File: config.mk
export PLATFORM = asap7
export DESIGN_NAME = muldiv_seq_flat
export DESIGN_NICKNAME = d
export VERILOG_FILES = /design/src/rtl/muldiv_pkg.sv /design/src/rtl/muldiv_if.sv /design/src/rtl/md_sign_fix.sv /design/src/rtl/muldiv_seq.sv /design/src/flat_wrapper.sv
export SDC_FILE = /design/constraint.sdc
export NUM_CORES = 1
export LEC_CHECK = 0
export ABC_AREA = 1
export BUFFER_PORTS_ARGS = -buffer_cell BUFx2_ASAP7_75t_R
export CORE_MARGIN = 2
export CORE_UTILIZATION = 65
export CORNER = WC
export DETAILED_ROUTE_END_ITERATION = 8
export GPL_ROUTABILITY_DRIVEN = 0
export HOLD_SLACK_MARGIN = 15.0
export MAX_ROUTING_LAYER = M5
export PLACE_DENSITY = 0.84
export SLEW_MARGIN = 25
export SYNTH_ARGS = -nofsm -noshare
export SYNTH_HDL_FRONTEND = slang
export SYNTH_HIERARCHICAL = 1
export SYNTH_MINIMUM_KEEP_SIZE = 0
export SYNTH_SLANG_ARGS = --single-unit
File: constraint.sdc
# times in ps, capacitances in fF
create_clock -name clk -period 1450 [get_ports clk]
set_input_delay 0 -clock clk [delete_from_list [all_inputs] [get_ports clk]]
set_output_delay 0 -clock clk [all_outputs]
set_load 10 [all_outputs]
File: src/rtl/muldiv_pkg.sv
// Shared op codes, state encoding and decode helpers for the HI/LO multiply/divide sequencer.
package muldiv_pkg;

    localparam int MD_WIDTH = 32;

    typedef enum logic [2:0] {
        MD_MULT  = 3'd0,
        MD_MULTU = 3'd1,
        MD_DIV   = 3'd2,
        MD_DIVU  = 3'd3,
        MD_MTHI  = 3'd4,
        MD_MTLO  = 3'd5
    } md_op_e;

    typedef enum logic [1:0] {
        IDLE = 2'd0,
        RUN  = 2'd1,
        FIX  = 2'd2
    } md_state_e;

    function automatic logic md_is_arith(input logic [2:0] op);
        return (op == MD_MULT) || (op == MD_MULTU) || (op == MD_DIV) || (op == MD_DIVU);
    endfunction

    function automatic logic md_is_signed(input logic [2:0] op);
        return (op == MD_MULT) || (op == MD_DIV);
    endfunction

    function automatic logic md_is_div(input logic [2:0] op);
        return (op == MD_DIV) || (op == MD_DIVU);
    endfunction

endpackage

File: src/rtl/muldiv_if.sv
// EX-stage request / HI-LO result bundle between the pipeline and the multiply/divide sequencer.
interface muldiv_if
    import muldiv_pkg::*;
#(
    parameter int WIDTH = MD_WIDTH
) ();
    logic             start;
    logic [2:0]       op;
    logic [WIDTH-1:0] a;
    logic [WIDTH-1:0] b;
    logic             cancel;
    logic             busy;
    logic             stall_req;
    logic             done;
    logic             div_by_zero;
    logic [WIDTH-1:0] hi;
    logic [WIDTH-1:0] lo;

    modport master (
        output start, op, a, b, cancel,
        input  busy, stall_req, done, div_by_zero, hi, lo
    );

    modport slave (
        input  start, op, a, b, cancel,
        output busy, stall_req, done, div_by_zero, hi, lo
    );
endinterface

File: src/rtl/md_sign_fix.sv
// Combinational sign handling: operand magnitudes on entry, product/quotient/remainder correction on exit.
module md_sign_fix
    import muldiv_pkg::*;
#(
    parameter int WIDTH = MD_WIDTH
) (
    input  logic               op_signed,
    input  logic [WIDTH-1:0]   a_raw,
    input  logic [WIDTH-1:0]   b_raw,
    output logic [WIDTH-1:0]   a_abs,
    output logic [WIDTH-1:0]   b_abs,
    output logic               a_neg,
    output logic               b_neg,
    input  logic               res_signed,
    input  logic               res_div,
    input  logic               res_a_neg,
    input  logic               res_b_neg,
    input  logic               res_dbz,
    input  logic [2*WIDTH-1:0] acc,
    output logic [WIDTH-1:0]   res_hi,
    output logic [WIDTH-1:0]   res_lo
);
    logic [2*WIDTH-1:0] prod;
    logic [WIDTH-1:0]   rem;
    logic [WIDTH-1:0]   quot;

    always_comb begin
        a_neg = op_signed & a_raw[WIDTH-1];
        b_neg = op_signed & b_raw[WIDTH-1];
        a_abs = a_neg ? -a_raw : a_raw;
        b_abs = b_neg ? -b_raw : b_raw;

        prod = acc;
        rem  = acc[2*WIDTH-1:WIDTH];
        quot = acc[WIDTH-1:0];
        if (res_signed && !res_div && (res_a_neg ^ res_b_neg)) begin
            prod = -acc;
        end
        // Remainder sign fix also restores the original dividend when dividing by zero.
        if (res_signed && res_div) begin
            if (res_a_neg) begin
                rem = -acc[2*WIDTH-1:WIDTH];
            end
            if ((res_a_neg ^ res_b_neg) && !res_dbz) begin
                quot = -acc[WIDTH-1:0];
            end
        end
        res_hi = res_div ? rem  : prod[2*WIDTH-1:WIDTH];
        res_lo = res_div ? quot : prod[WIDTH-1:0];
    end
endmodule

File: src/rtl/muldiv_seq.sv
// Iterative MULT/MULTU/DIV/DIVU sequencer owning HI/LO; one shift-add or restoring step per cycle.
module muldiv_seq
    import muldiv_pkg::*;
#(
    parameter int WIDTH = MD_WIDTH
) (
    input logic     clk,
    input logic     rst_n,
    muldiv_if.slave bus
);
    localparam int CNT_W = $clog2(WIDTH);

    md_state_e          state_q, state_d;
    logic [CNT_W-1:0]   cnt_q, cnt_d;
    logic [2*WIDTH-1:0] acc_q, acc_d;
    logic [WIDTH-1:0]   dvsr_q, dvsr_d;
    logic               signed_q, signed_d;
    logic               div_q, div_d;
    logic               a_neg_q, a_neg_d;
    logic               b_neg_q, b_neg_d;
    logic [WIDTH-1:0]   hi_q, hi_d;
    logic [WIDTH-1:0]   lo_q, lo_d;
    logic               done_q, done_d;
    logic               dbz_q, dbz_d;
    logic               dbz_save_q, dbz_save_d;

    logic [WIDTH-1:0]   a_abs, b_abs, res_hi, res_lo, mul_addend;
    logic               a_neg, b_neg;
    logic [WIDTH:0]     mul_sum, div_part, div_diff;

    md_sign_fix #(.WIDTH(WIDTH)) u_sign_fix (
        .op_signed  (md_is_signed(bus.op)),
        .a_raw      (bus.a),
        .b_raw      (bus.b),
        .a_abs      (a_abs),
        .b_abs      (b_abs),
        .a_neg      (a_neg),
        .b_neg      (b_neg),
        .res_signed (signed_q),
        .res_div    (div_q),
        .res_a_neg  (a_neg_q),
        .res_b_neg  (b_neg_q),
        .res_dbz    (dvsr_q == '0),
        .acc        (acc_q),
        .res_hi     (res_hi),
        .res_lo     (res_lo)
    );

    // acc holds {partial product, multiplier} or {remainder, dividend/quotient}.
    always_comb begin
        mul_addend = acc_q[0] ? dvsr_q : '0;
        mul_sum    = {1'b0, acc_q[2*WIDTH-1:WIDTH]} + {1'b0, mul_addend};
        div_part   = {acc_q[2*WIDTH-1:WIDTH], acc_q[WIDTH-1]};
        div_diff   = div_part - {1'b0, dvsr_q};
    end

    always_comb begin
        state_d    = state_q;
        cnt_d      = cnt_q;
        acc_d      = acc_q;
        dvsr_d     = dvsr_q;
        signed_d   = signed_q;
        div_d      = div_q;
        a_neg_d    = a_neg_q;
        b_neg_d    = b_neg_q;
        hi_d       = hi_q;
        lo_d       = lo_q;
        done_d     = 1'b0;
        dbz_d      = dbz_q;
        dbz_save_d = dbz_save_q;

        case (state_q)
            IDLE: begin
                if (bus.start && !bus.cancel) begin
                    if (md_is_arith(bus.op)) begin
                        state_d    = RUN;
                        cnt_d      = CNT_W'(WIDTH - 1);
                        acc_d      = {{WIDTH{1'b0}}, (md_is_div(bus.op) ? a_abs : b_abs)};
                        dvsr_d     = md_is_div(bus.op) ? b_abs : a_abs;
                        signed_d   = md_is_signed(bus.op);
                        div_d      = md_is_div(bus.op);
                        a_neg_d    = a_neg;
                        b_neg_d    = b_neg;
                        dbz_save_d = dbz_q;
                        dbz_d      = 1'b0;
                    end else if (bus.op == MD_MTHI) begin
                        hi_d   = bus.a;
                        done_d = 1'b1;
                    end else if (bus.op == MD_MTLO) begin
                        lo_d   = bus.a;
                        done_d = 1'b1;
                    end
                end
            end
            RUN: begin
                if (bus.cancel) begin
                    state_d = IDLE;
                    dbz_d   = dbz_save_q;
                end else begin
                    if (div_q) begin
                        acc_d = div_diff[WIDTH]
                              ? {div_part[WIDTH-1:0], acc_q[WIDTH-2:0], 1'b0}
                              : {div_diff[WIDTH-1:0], acc_q[WIDTH-2:0], 1'b1};
                    end else begin
                        acc_d = {mul_sum, acc_q[WIDTH-1:1]};
                    end
                    if (cnt_q == '0) begin
                        state_d = FIX;
                    end else begin
                        cnt_d = cnt_q - 1'b1;
                    end
                end
            end
            FIX: begin
                state_d = IDLE;
                if (bus.cancel) begin
                    dbz_d = dbz_save_q;
                end else begin
                    hi_d   = res_hi;
                    lo_d   = res_lo;
                    done_d = 1'b1;
                    dbz_d  = div_q && (dvsr_q == '0);
                end
            end
            default: state_d = IDLE;
        endcase
    end

    always_ff @(posedge clk or negedge rst_n) begin
        if (!rst_n) begin
            state_q    <= IDLE;
            cnt_q      <= '0;
            acc_q      <= '0;
            dvsr_q     <= '0;
            signed_q   <= 1'b0;
            div_q      <= 1'b0;
            a_neg_q    <= 1'b0;
            b_neg_q    <= 1'b0;
            hi_q       <= '0;
            lo_q       <= '0;
            done_q     <= 1'b0;
            dbz_q      <= 1'b0;
            dbz_save_q <= 1'b0;
        end else begin
            state_q    <= state_d;
            cnt_q      <= cnt_d;
            acc_q      <= acc_d;
            dvsr_q     <= dvsr_d;
            signed_q   <= signed_d;
            div_q      <= div_d;
            a_neg_q    <= a_neg_d;
            b_neg_q    <= b_neg_d;
            hi_q       <= hi_d;
            lo_q       <= lo_d;
            done_q     <= done_d;
            dbz_q      <= dbz_d;
            dbz_save_q <= dbz_save_d;
        end
    end

    assign bus.busy        = (state_q != IDLE);
    assign bus.stall_req   = (state_q != IDLE);
    assign bus.done        = done_q;
    assign bus.div_by_zero = dbz_q;
    assign bus.hi          = hi_q;
    assign bus.lo          = lo_q;
endmodule

File: src/flat_wrapper.sv
// flat-port wrapper written by rule: the top's interface ports become plain ports
module muldiv_seq_flat import muldiv_pkg::*;
#(
    parameter int WIDTH = MD_WIDTH
)
  (clk, rst_n, bus_start, bus_op, bus_a, bus_b, bus_cancel, bus_busy, bus_stall_req, bus_done, bus_div_by_zero, bus_hi, bus_lo);
  muldiv_if #(.WIDTH(WIDTH)) bus_i ();
  input logic clk;
  input logic rst_n;
  input wire logic [$bits(bus_i.start)-1:0] bus_start;
  input wire logic [$bits(bus_i.op)-1:0] bus_op;
  input wire logic [$bits(bus_i.a)-1:0] bus_a;
  input wire logic [$bits(bus_i.b)-1:0] bus_b;
  input wire logic [$bits(bus_i.cancel)-1:0] bus_cancel;
  output wire logic [$bits(bus_i.busy)-1:0] bus_busy;
  output wire logic [$bits(bus_i.stall_req)-1:0] bus_stall_req;
  output wire logic [$bits(bus_i.done)-1:0] bus_done;
  output wire logic [$bits(bus_i.div_by_zero)-1:0] bus_div_by_zero;
  output wire logic [$bits(bus_i.hi)-1:0] bus_hi;
  output wire logic [$bits(bus_i.lo)-1:0] bus_lo;
  assign bus_i.start = bus_start;
  assign bus_i.op = bus_op;
  assign bus_i.a = bus_a;
  assign bus_i.b = bus_b;
  assign bus_i.cancel = bus_cancel;
  assign bus_busy = bus_i.busy;
  assign bus_stall_req = bus_i.stall_req;
  assign bus_done = bus_i.done;
  assign bus_div_by_zero = bus_i.div_by_zero;
  assign bus_hi = bus_i.hi;
  assign bus_lo = bus_i.lo;
  muldiv_seq #(.WIDTH(WIDTH)) u_core (.clk(clk), .rst_n(rst_n), .bus(bus_i));
endmodule
After elaboration in Yosys (flattened, before gate mapping)
Index checks and enable logic that the tools add are counted.
{ "word_totals": {"output_inout_bits": 68, "inputBits": 71, "wordCells": 121, "ff_bits": 174} }
{ "classes": {"bitwise": 3, "reduce_logical": 29, "eq_ne": 18, "n_mux": 50, "n_addsub": 8} }
{ "op_table": {"columns": ["op", "n"], "rows": [
  ["2-to-1 mux 32 bit", 20],
  ["2-to-1 mux 64 bit", 6],
  ["negation 32 bit", 4],
  ["one-hot mux 32 bit (2 select lines)", 2],
  ["one-hot mux 64 bit (2 select lines)", 1],
  ["negation 64 bit", 1],
  ["adder 32 x 32 -> 33 bit", 1],
  ["subtractor 33 x 32 -> 33 bit", 1],
  ["logical NOT 32 bit", 1],
  ["2-to-1 mux 5 bit", 4],
  ["!= test 2 bit (second input constant)", 6],
  ["one-hot mux 5 bit (2 select lines)", 1],
  ["AND reduction 5 bit", 2],
  ["2-to-1 mux 1 bit", 9],
  ["2-to-1 mux 2 bit", 4],
  ["!= test 2 x 1 -> 1 bit (second input constant)", 4],
  ["AND reduction 4 bit", 2],
  ["equality test 3 x 2 -> 1 bit (second input constant)", 2],
  ["equality test 3 bit (second input constant)", 2],
  ["logical AND 1 bit", 6],
  ["AND reduction 3 bit", 2],
  ["AND reduction 6 bit", 1],
  ["nonzero test 2 bit", 3],
  ["logical NOT 5 bit", 1],
  ["15 further kinds", 22]
]} }

Depth between registers and ports, before layout
{ "logic_depth": {"ltp_word": 8, "depth_mapped": 17, "ltp_nobuf": 15} }

Cells and area by module
The synthesis kept the hierarchy.
{ "modules_own_cells": {"columns": ["mod", "instances", "area_per_inst_um2", "seq_area_each_um2", "cells_per_inst"], "rows": [
  ["muldiv_seq", 1, 260.895, 65.960, 2278],
  ["md_sign_fix", 1, 76.064, 0.000, 756]
]} }

Worst setup path before layout
Ideal clock, no wire load.
{ "synth_path": {"kind": "reg2reg", "start": "register u_core.acc_q[32]", "end": "register u_core.acc_q[49]", "setup_ps": 37.2, "synth_period_minus_slack_ps": 643.4, "slack_ps": 806.6, "path_buffers": 0, "path_stages_with_launch": 13, "arrival_ps": 606.3, "required_ps": 1412.8, "cell_sequence": "DFFASRHQNx1 -> INVx1 -> NAND2x2 -> FAx1 -> AOI211x1 -> NOR2x1 -> AOI21x1 -> OAI21x1 -> AOI21x1 -> AO21x1 -> AOI21x1 -> OAI21x1 -> OAI21x1"} }
{ "synth_via": {"elab_chain_len": 5} }
{ "synth_rtl": {"columns": ["element", "line", "source"], "rows": [
  ["start, declared", "muldiv_seq.sv:15", "logic [2*WIDTH-1:0] acc_q, acc_d;"],
  ["start signal, assigned", "muldiv_seq.sv:133", "acc_q <= '0;"],
  ["start signal, assigned", "muldiv_seq.sv:147", "acc_q <= acc_d;"],
  ["subtractor 33 x 32 -> 33 bit", "muldiv_seq.sv:54", "div_diff = div_part - {1'b0, dvsr_q};"],
  ["2-to-1 mux 64 bit", "muldiv_seq.sv:102", "? {div_part[WIDTH-1:0], acc_q[WIDTH-2:0], 1'b0}"],
  ["2-to-1 mux 64 bit *", "muldiv_seq.sv:100", "if (div_q) begin"],
  ["2-to-1 mux 64 bit *", "muldiv_seq.sv:96", "if (bus.cancel) begin"],
  ["one-hot mux 64 bit (2 select lines) *", "muldiv_seq.sv:72", "case (state_q)"]
]} }
Mark *: on every way between the ends. The rest lies on a longest branch, timed or not. The select of a mux whose other input is x is not followed.
A chain may end at the register's enable or synchronous reset.

Worst setup path in the final report
{ "layout_path": {"start": "register u_core.acc_q[31]", "end": "register u_core.acc_q[33]"} }
{ "layout_via": {"elab_chain_len": 5} }
{ "layout_rtl": {"columns": ["element", "line"], "rows": [
  ["subtractor 33 x 32 -> 33 bit", "muldiv_seq.sv:54"],
  ["2-to-1 mux 64 bit", "muldiv_seq.sv:102"],
  ["2-to-1 mux 64 bit", "muldiv_seq.sv:100"],
  ["2-to-1 mux 64 bit", "muldiv_seq.sv:96"],
  ["one-hot mux 64 bit (2 select lines)", "muldiv_seq.sv:72"]
]} }
No other way between the ends. The select of a mux whose other input is x is not followed.

==> results.txt <==
----------------------------------------------------
[Clock network]
  Source-to-sink clock delay at the later pin of the worst-skew pair ... 120 ps
  TritonCTS Buffers ... 17
  Register clock-pin slew on the reported worst setup and hold paths ... ~23 ps
  Clock root buffer master ... BUFx8_ASAP7_75t_R
  Clk buf depth ... 2
  CTS tree ... built
  Clock sinks ... approximately 170
  Cts hold-fix bufs ... between 100 and 150
  Setup bufs post-CTS ... 0
  CTS H-tree depth ... 4

[Floorplan]
  Initial cell density of the core ... 66.30%
  Chip Width ... around 27 um
  Overall die height ... between 20 and 30 um
  I/O pin count ... ~140
  Row cnt ... between 80 and 90
  Overall die area ... roughly 720 um2
  Core ar. ... 508.3 um2

[Finish]
  Filler Cells Inserted ... around 2500
  Area of combinational cells with multiple inputs ... 238.3 um2
  Combined flip-flop and latch cell area ... 65.96 um2
  Layout overhead on the synthesized area ... 9.472%
  Number of nets in the final layout ... around 3400
  Ratio of cells with drive above 1 in the final layout ... about a quarter
  Non-filler cells, final ... approximately 3500
  Total inserted antenna cells ... 0

[Critical path]
  Delay contributed by the slowest stage of the critical path ... about 140 ps
  Reg2Reg Launch Point ... u_core/acc_q[31]
  Top Family by Delay on Critical Path ... compound AO/OA/AOI/OAI gates
  Reg2Reg Capture Point ... u_core/acc_q[33]
  Critical path buffers and inverters ... 2
  Required arrival time at the worst endpoint ... 1533 ps
  Maximum fanout count along the critical path ... 27
  Worst Setup End Kind ... flip-flop
  Cell occurring most often along the worst timing path ... OAI21x1_ASAP7_75t_R
  Start point of the critical path ... u_core/acc_q[31]
  Kind of launch point of the worst setup path ... flip-flop
  R2r worst-path depth ... 12
  Register-to-Register Setup Slack ... between 600 and 700 ps
  Crit path arrival time ... 918 ps
  Crit Path Category ... flip-flop to flip-flop
  CP Cell Sequence ... INVx1 -> NOR2x1 -> FAx1 -> AOI21x1 -> OAI21x1 -> NAND2x1 -> AOI21x1 -> OAI21x1 -> NAND2x2 -> BUFx2 -> AOI211x1 -> OAI21x1
  Slowest library cell on the worst path ... BUFx2_ASAP7_75t_R

[Synth]
  Synthesis-stage register bit count ... about 170
  Library cells used by synthesis ... 43
  Synth warnings ... 34
  Most numerous cell in the Yosys netlist ... NOR2x1_ASAP7_75t_R
  Leading area contributor after synthesis ... DFFASRHQNx1_ASAP7_75t_R
  Portion of synthesized cell area occupied by the leading cell type ... 19.58%
  Share of flip-flops with an asynchronous set or reset after synthesis ... 100.0%
  Synth top area cells ... DFFASRHQNx1_ASAP7_75t_R 20%, NOR2x1_ASAP7_75t_R 14%, AO21x1_ASAP7_75t_R 9.6%
  Netlist area before placement ... 337.0 um2
  Sequential-to-total area share from yosys stat ... 19.58%
  Most frequent cells after synthesis ... 522 x NOR2x1_ASAP7_75t_R, 370 x INVx1_ASAP7_75t_R, 369 x AO21x1_ASAP7_75t_R
  Cells after Synth ... 3034
  Mean cell area of the mapped netlist ... 0.1111 um2
  Post-synth top flop ... DFFASRHQNx1_ASAP7_75t_R

[Detailed routing]
  Detailed-route vias per instance ... between 7 and 8
  Pre-antenna DRT Iters ... 4
  Vias post-DR ... 27794
  Routed wire length per instance ... about 2.6 um
  Drt drc ... 0
  Initial DRC count ... roughly 610
  Post-Route WL ... a little over 9000 um
  Count of nets left with antenna violations after detail routing ... 0

[Worst hold path]
  Class of the tightest hold or removal check ... input pin to asynchronous set/reset pin

[Power and ir drop]
  Sw Ratio ... a little over half
  Clock power share ... a little over a tenth
  Cell Pwr Density ... about 3300 mW/mm2
  Proportion of power drawn by flip-flops and latches ... about 17%
  Leak pwr ... approximately 3800 nW
  Largest vdd supply drop ... 2.144 mV
  Psw ... roughly 0.65 mW
  Logic gate share of total power ... between 70% and 80%
  Internal power ... 0.5484 mW

[Place]
  HPWL after DPL ... 7325 um
  Worst Setup Slack post-DPL ... roughly 640 ps
  Cell Count Post-Placement ... roughly 3400
  Port bufs ... between 100 and 150

[STA]
  Setup TNS ... 0 ps
  Worst Max-Slew Pin Slew ... roughly 240 ps
  Final Max Tran Viols ... 0
  RSZ-0062 raised after global routing ... false
  Final hold viol count ... 0
  Smallest hold slack ... approximately 14 ps
  Peak Freq ... around 1.2 GHz
  Final period util ... 57.57%
  Max-Slew Margin vs Limit ... between 20% and 30%
  Final setup slack of the worst path ... around 620 ps
  Count of final setup violators ... 0
  Clock period minus worst slack ... between 800 and 900 ps
  Clock Skew ... ~9.7 ps

[Job]
  Max-cap check violation count ... 0

[Global routing]
  Maximum number of pins on one net before global-route repair ... 81
  GRT Resource Usage Total ... between 10% and 20%
  Overflow left after global routing ... 0
  Global-route wire length before repair ... about 14000 um
  Vias in the first global route ... 24518

[Status]
  Status ... completed

----------------------------------------------------
[layout by cell type (no fill, tap or decap), types with 4 or more instances in the layout]
cell | synthesis | layout
NOR2x1_ASAP7_75t_R | 522 | 522
AO21x1_ASAP7_75t_R | 369 | 369
INVx1_ASAP7_75t_R | 370 | 365
NAND2x1_ASAP7_75t_R | 360 | 360
BUFx2_ASAP7_75t_R | 102 | 265
OAI21x1_ASAP7_75t_R | 196 | 196
AOI21x1_ASAP7_75t_R | 189 | 189
DFFASRHQNx1_ASAP7_75t_R | 174 | 174
TIEHIx1_ASAP7_75t_R | 1 | 174
XOR2x2_ASAP7_75t_R | 148 | 148
AND2x2_ASAP7_75t_R | 94 | 94
AND3x1_ASAP7_75t_R | 73 | 73
OA21x2_ASAP7_75t_R | 61 | 61
XNOR2x2_ASAP7_75t_R | 53 | 53
INVx2_ASAP7_75t_R | 35 | 40
NAND3x1_ASAP7_75t_R | 36 | 36
OA211x2_ASAP7_75t_R | 34 | 34
OA22x2_ASAP7_75t_R | 30 | 30
NOR3x1_ASAP7_75t_R | 21 | 21
BUFx16f_ASAP7_75t_R | 0 | 19
OR3x1_ASAP7_75t_R | 18 | 18
NAND2x2_ASAP7_75t_R | 15 | 15
AND4x1_ASAP7_75t_R | 15 | 15
NOR2x2_ASAP7_75t_R | 15 | 15
AOI211x1_ASAP7_75t_R | 10 | 10
XNOR2x1_ASAP7_75t_R | 8 | 8
BUFx6f_ASAP7_75t_R | 13 | 8
BUFx10_ASAP7_75t_R | 0 | 7
BUFx8_ASAP7_75t_R | 0 | 4
BUFx5_ASAP7_75t_R | 0 | 4
[metrics by stage]
step,power [mW],util [%],cell area [um2]
after floorplan,0.9562,-,344.5
after global placement,1.042,68.29,347.1
after detailed placement,1.056,68.45,347.9
after CTS,1.192,71.85,365.2
after global routing,1.241,72.58,368.9
final,1.206,72.58,368.9
[power by group through the flow]
stage / Clock (mW) / Sequential [mW] / Combinational, mW
after CTS: 0.130 / 0.207 / 0.855
after global placement: 0 / 0.208 / 0.834
final: 0.131 / 0.208 / 0.867
after detailed placement: 0 / 0.209 / 0.847
after global routing: 0.134 / 0.210 / 0.896
after floorplan: 0 / 0.174 / 0.782
[sequential cells by signal, summed over array words and instances (netlist names)]
name and count:
u_core/dbz_save_q 1, u_core/bus.div_by_zero 1, u_core/acc_q 64, u_core/cnt_q 5
u_core/bus.done 1, u_core/b_neg_q 1, u_core/bus.hi 32, u_core/dvsr_q 32
u_core/bus.lo 32, u_core/a_neg_q 1, u_core/div_q 1, u_core/signed_q 1
u_core/state_q 2
[cell type report]
cell class | instances | share of cell area [%]
inverters | 406 | 4.980
flip-flops and latches | 174 | 17.88
repair buffers | 296 | 6.787
tie cells | 174 | 2.063
multi-input cells | 2287 | 64.61
well taps | 166 | 1.312
clock inverters | 14 | 0.8775
clock buffers | 18 | 1.486
[routing by layer]
metal | routed length, um | share of wire [%] | GRT usage (%) | vias up
M6 | 0 | 0 | - | 0
M5 | 356 | 3.9 | 4.100 | 0
M3 | 4697 | 51 | 32.44 | 2390
M7 | 0 | 0 | - | -
M4 | 1353 | 15 | 4.540 | 261
M1 | - | - | - | 10153
M2 | 2795 | 30 | 32.45 | 14990
[how the worst max path moves through the flow]
stage | to | slack [ps] | depth (start not counted)
after floorplan | u_core/acc_q[49] | 807 | 12
after global placement | u_core/acc_q[33] | 645 | 12
after detailed placement | u_core/acc_q[35] | 638 | 14
after CTS | u_core/acc_q[35] | 630 | 14
after global routing | u_core/acc_q[33] | 593 | 12
final | u_core/acc_q[33] | 615 | 12
[worst reg2reg max path: cells and delay by family (launching register included)]
family,cells,stage delay [ps]
compound gates,6,247
fa+ha+maj,1,93
simple gates,3,158
flops,1,85
buf+inv,2,217
[cell families after synthesis]
family | share of synthesized area (%)
flip-flops | 19.58
other | 0.01298
buffers and inverters | 9.679
adder cells (fa/ha/maj) | 0.1601
AND/OR/NAND/NOR | 32.40
XOR/XNOR | 10.14
AO/OA/AOI/OAI | 28.03
Power figures use the tool's default switching activity.
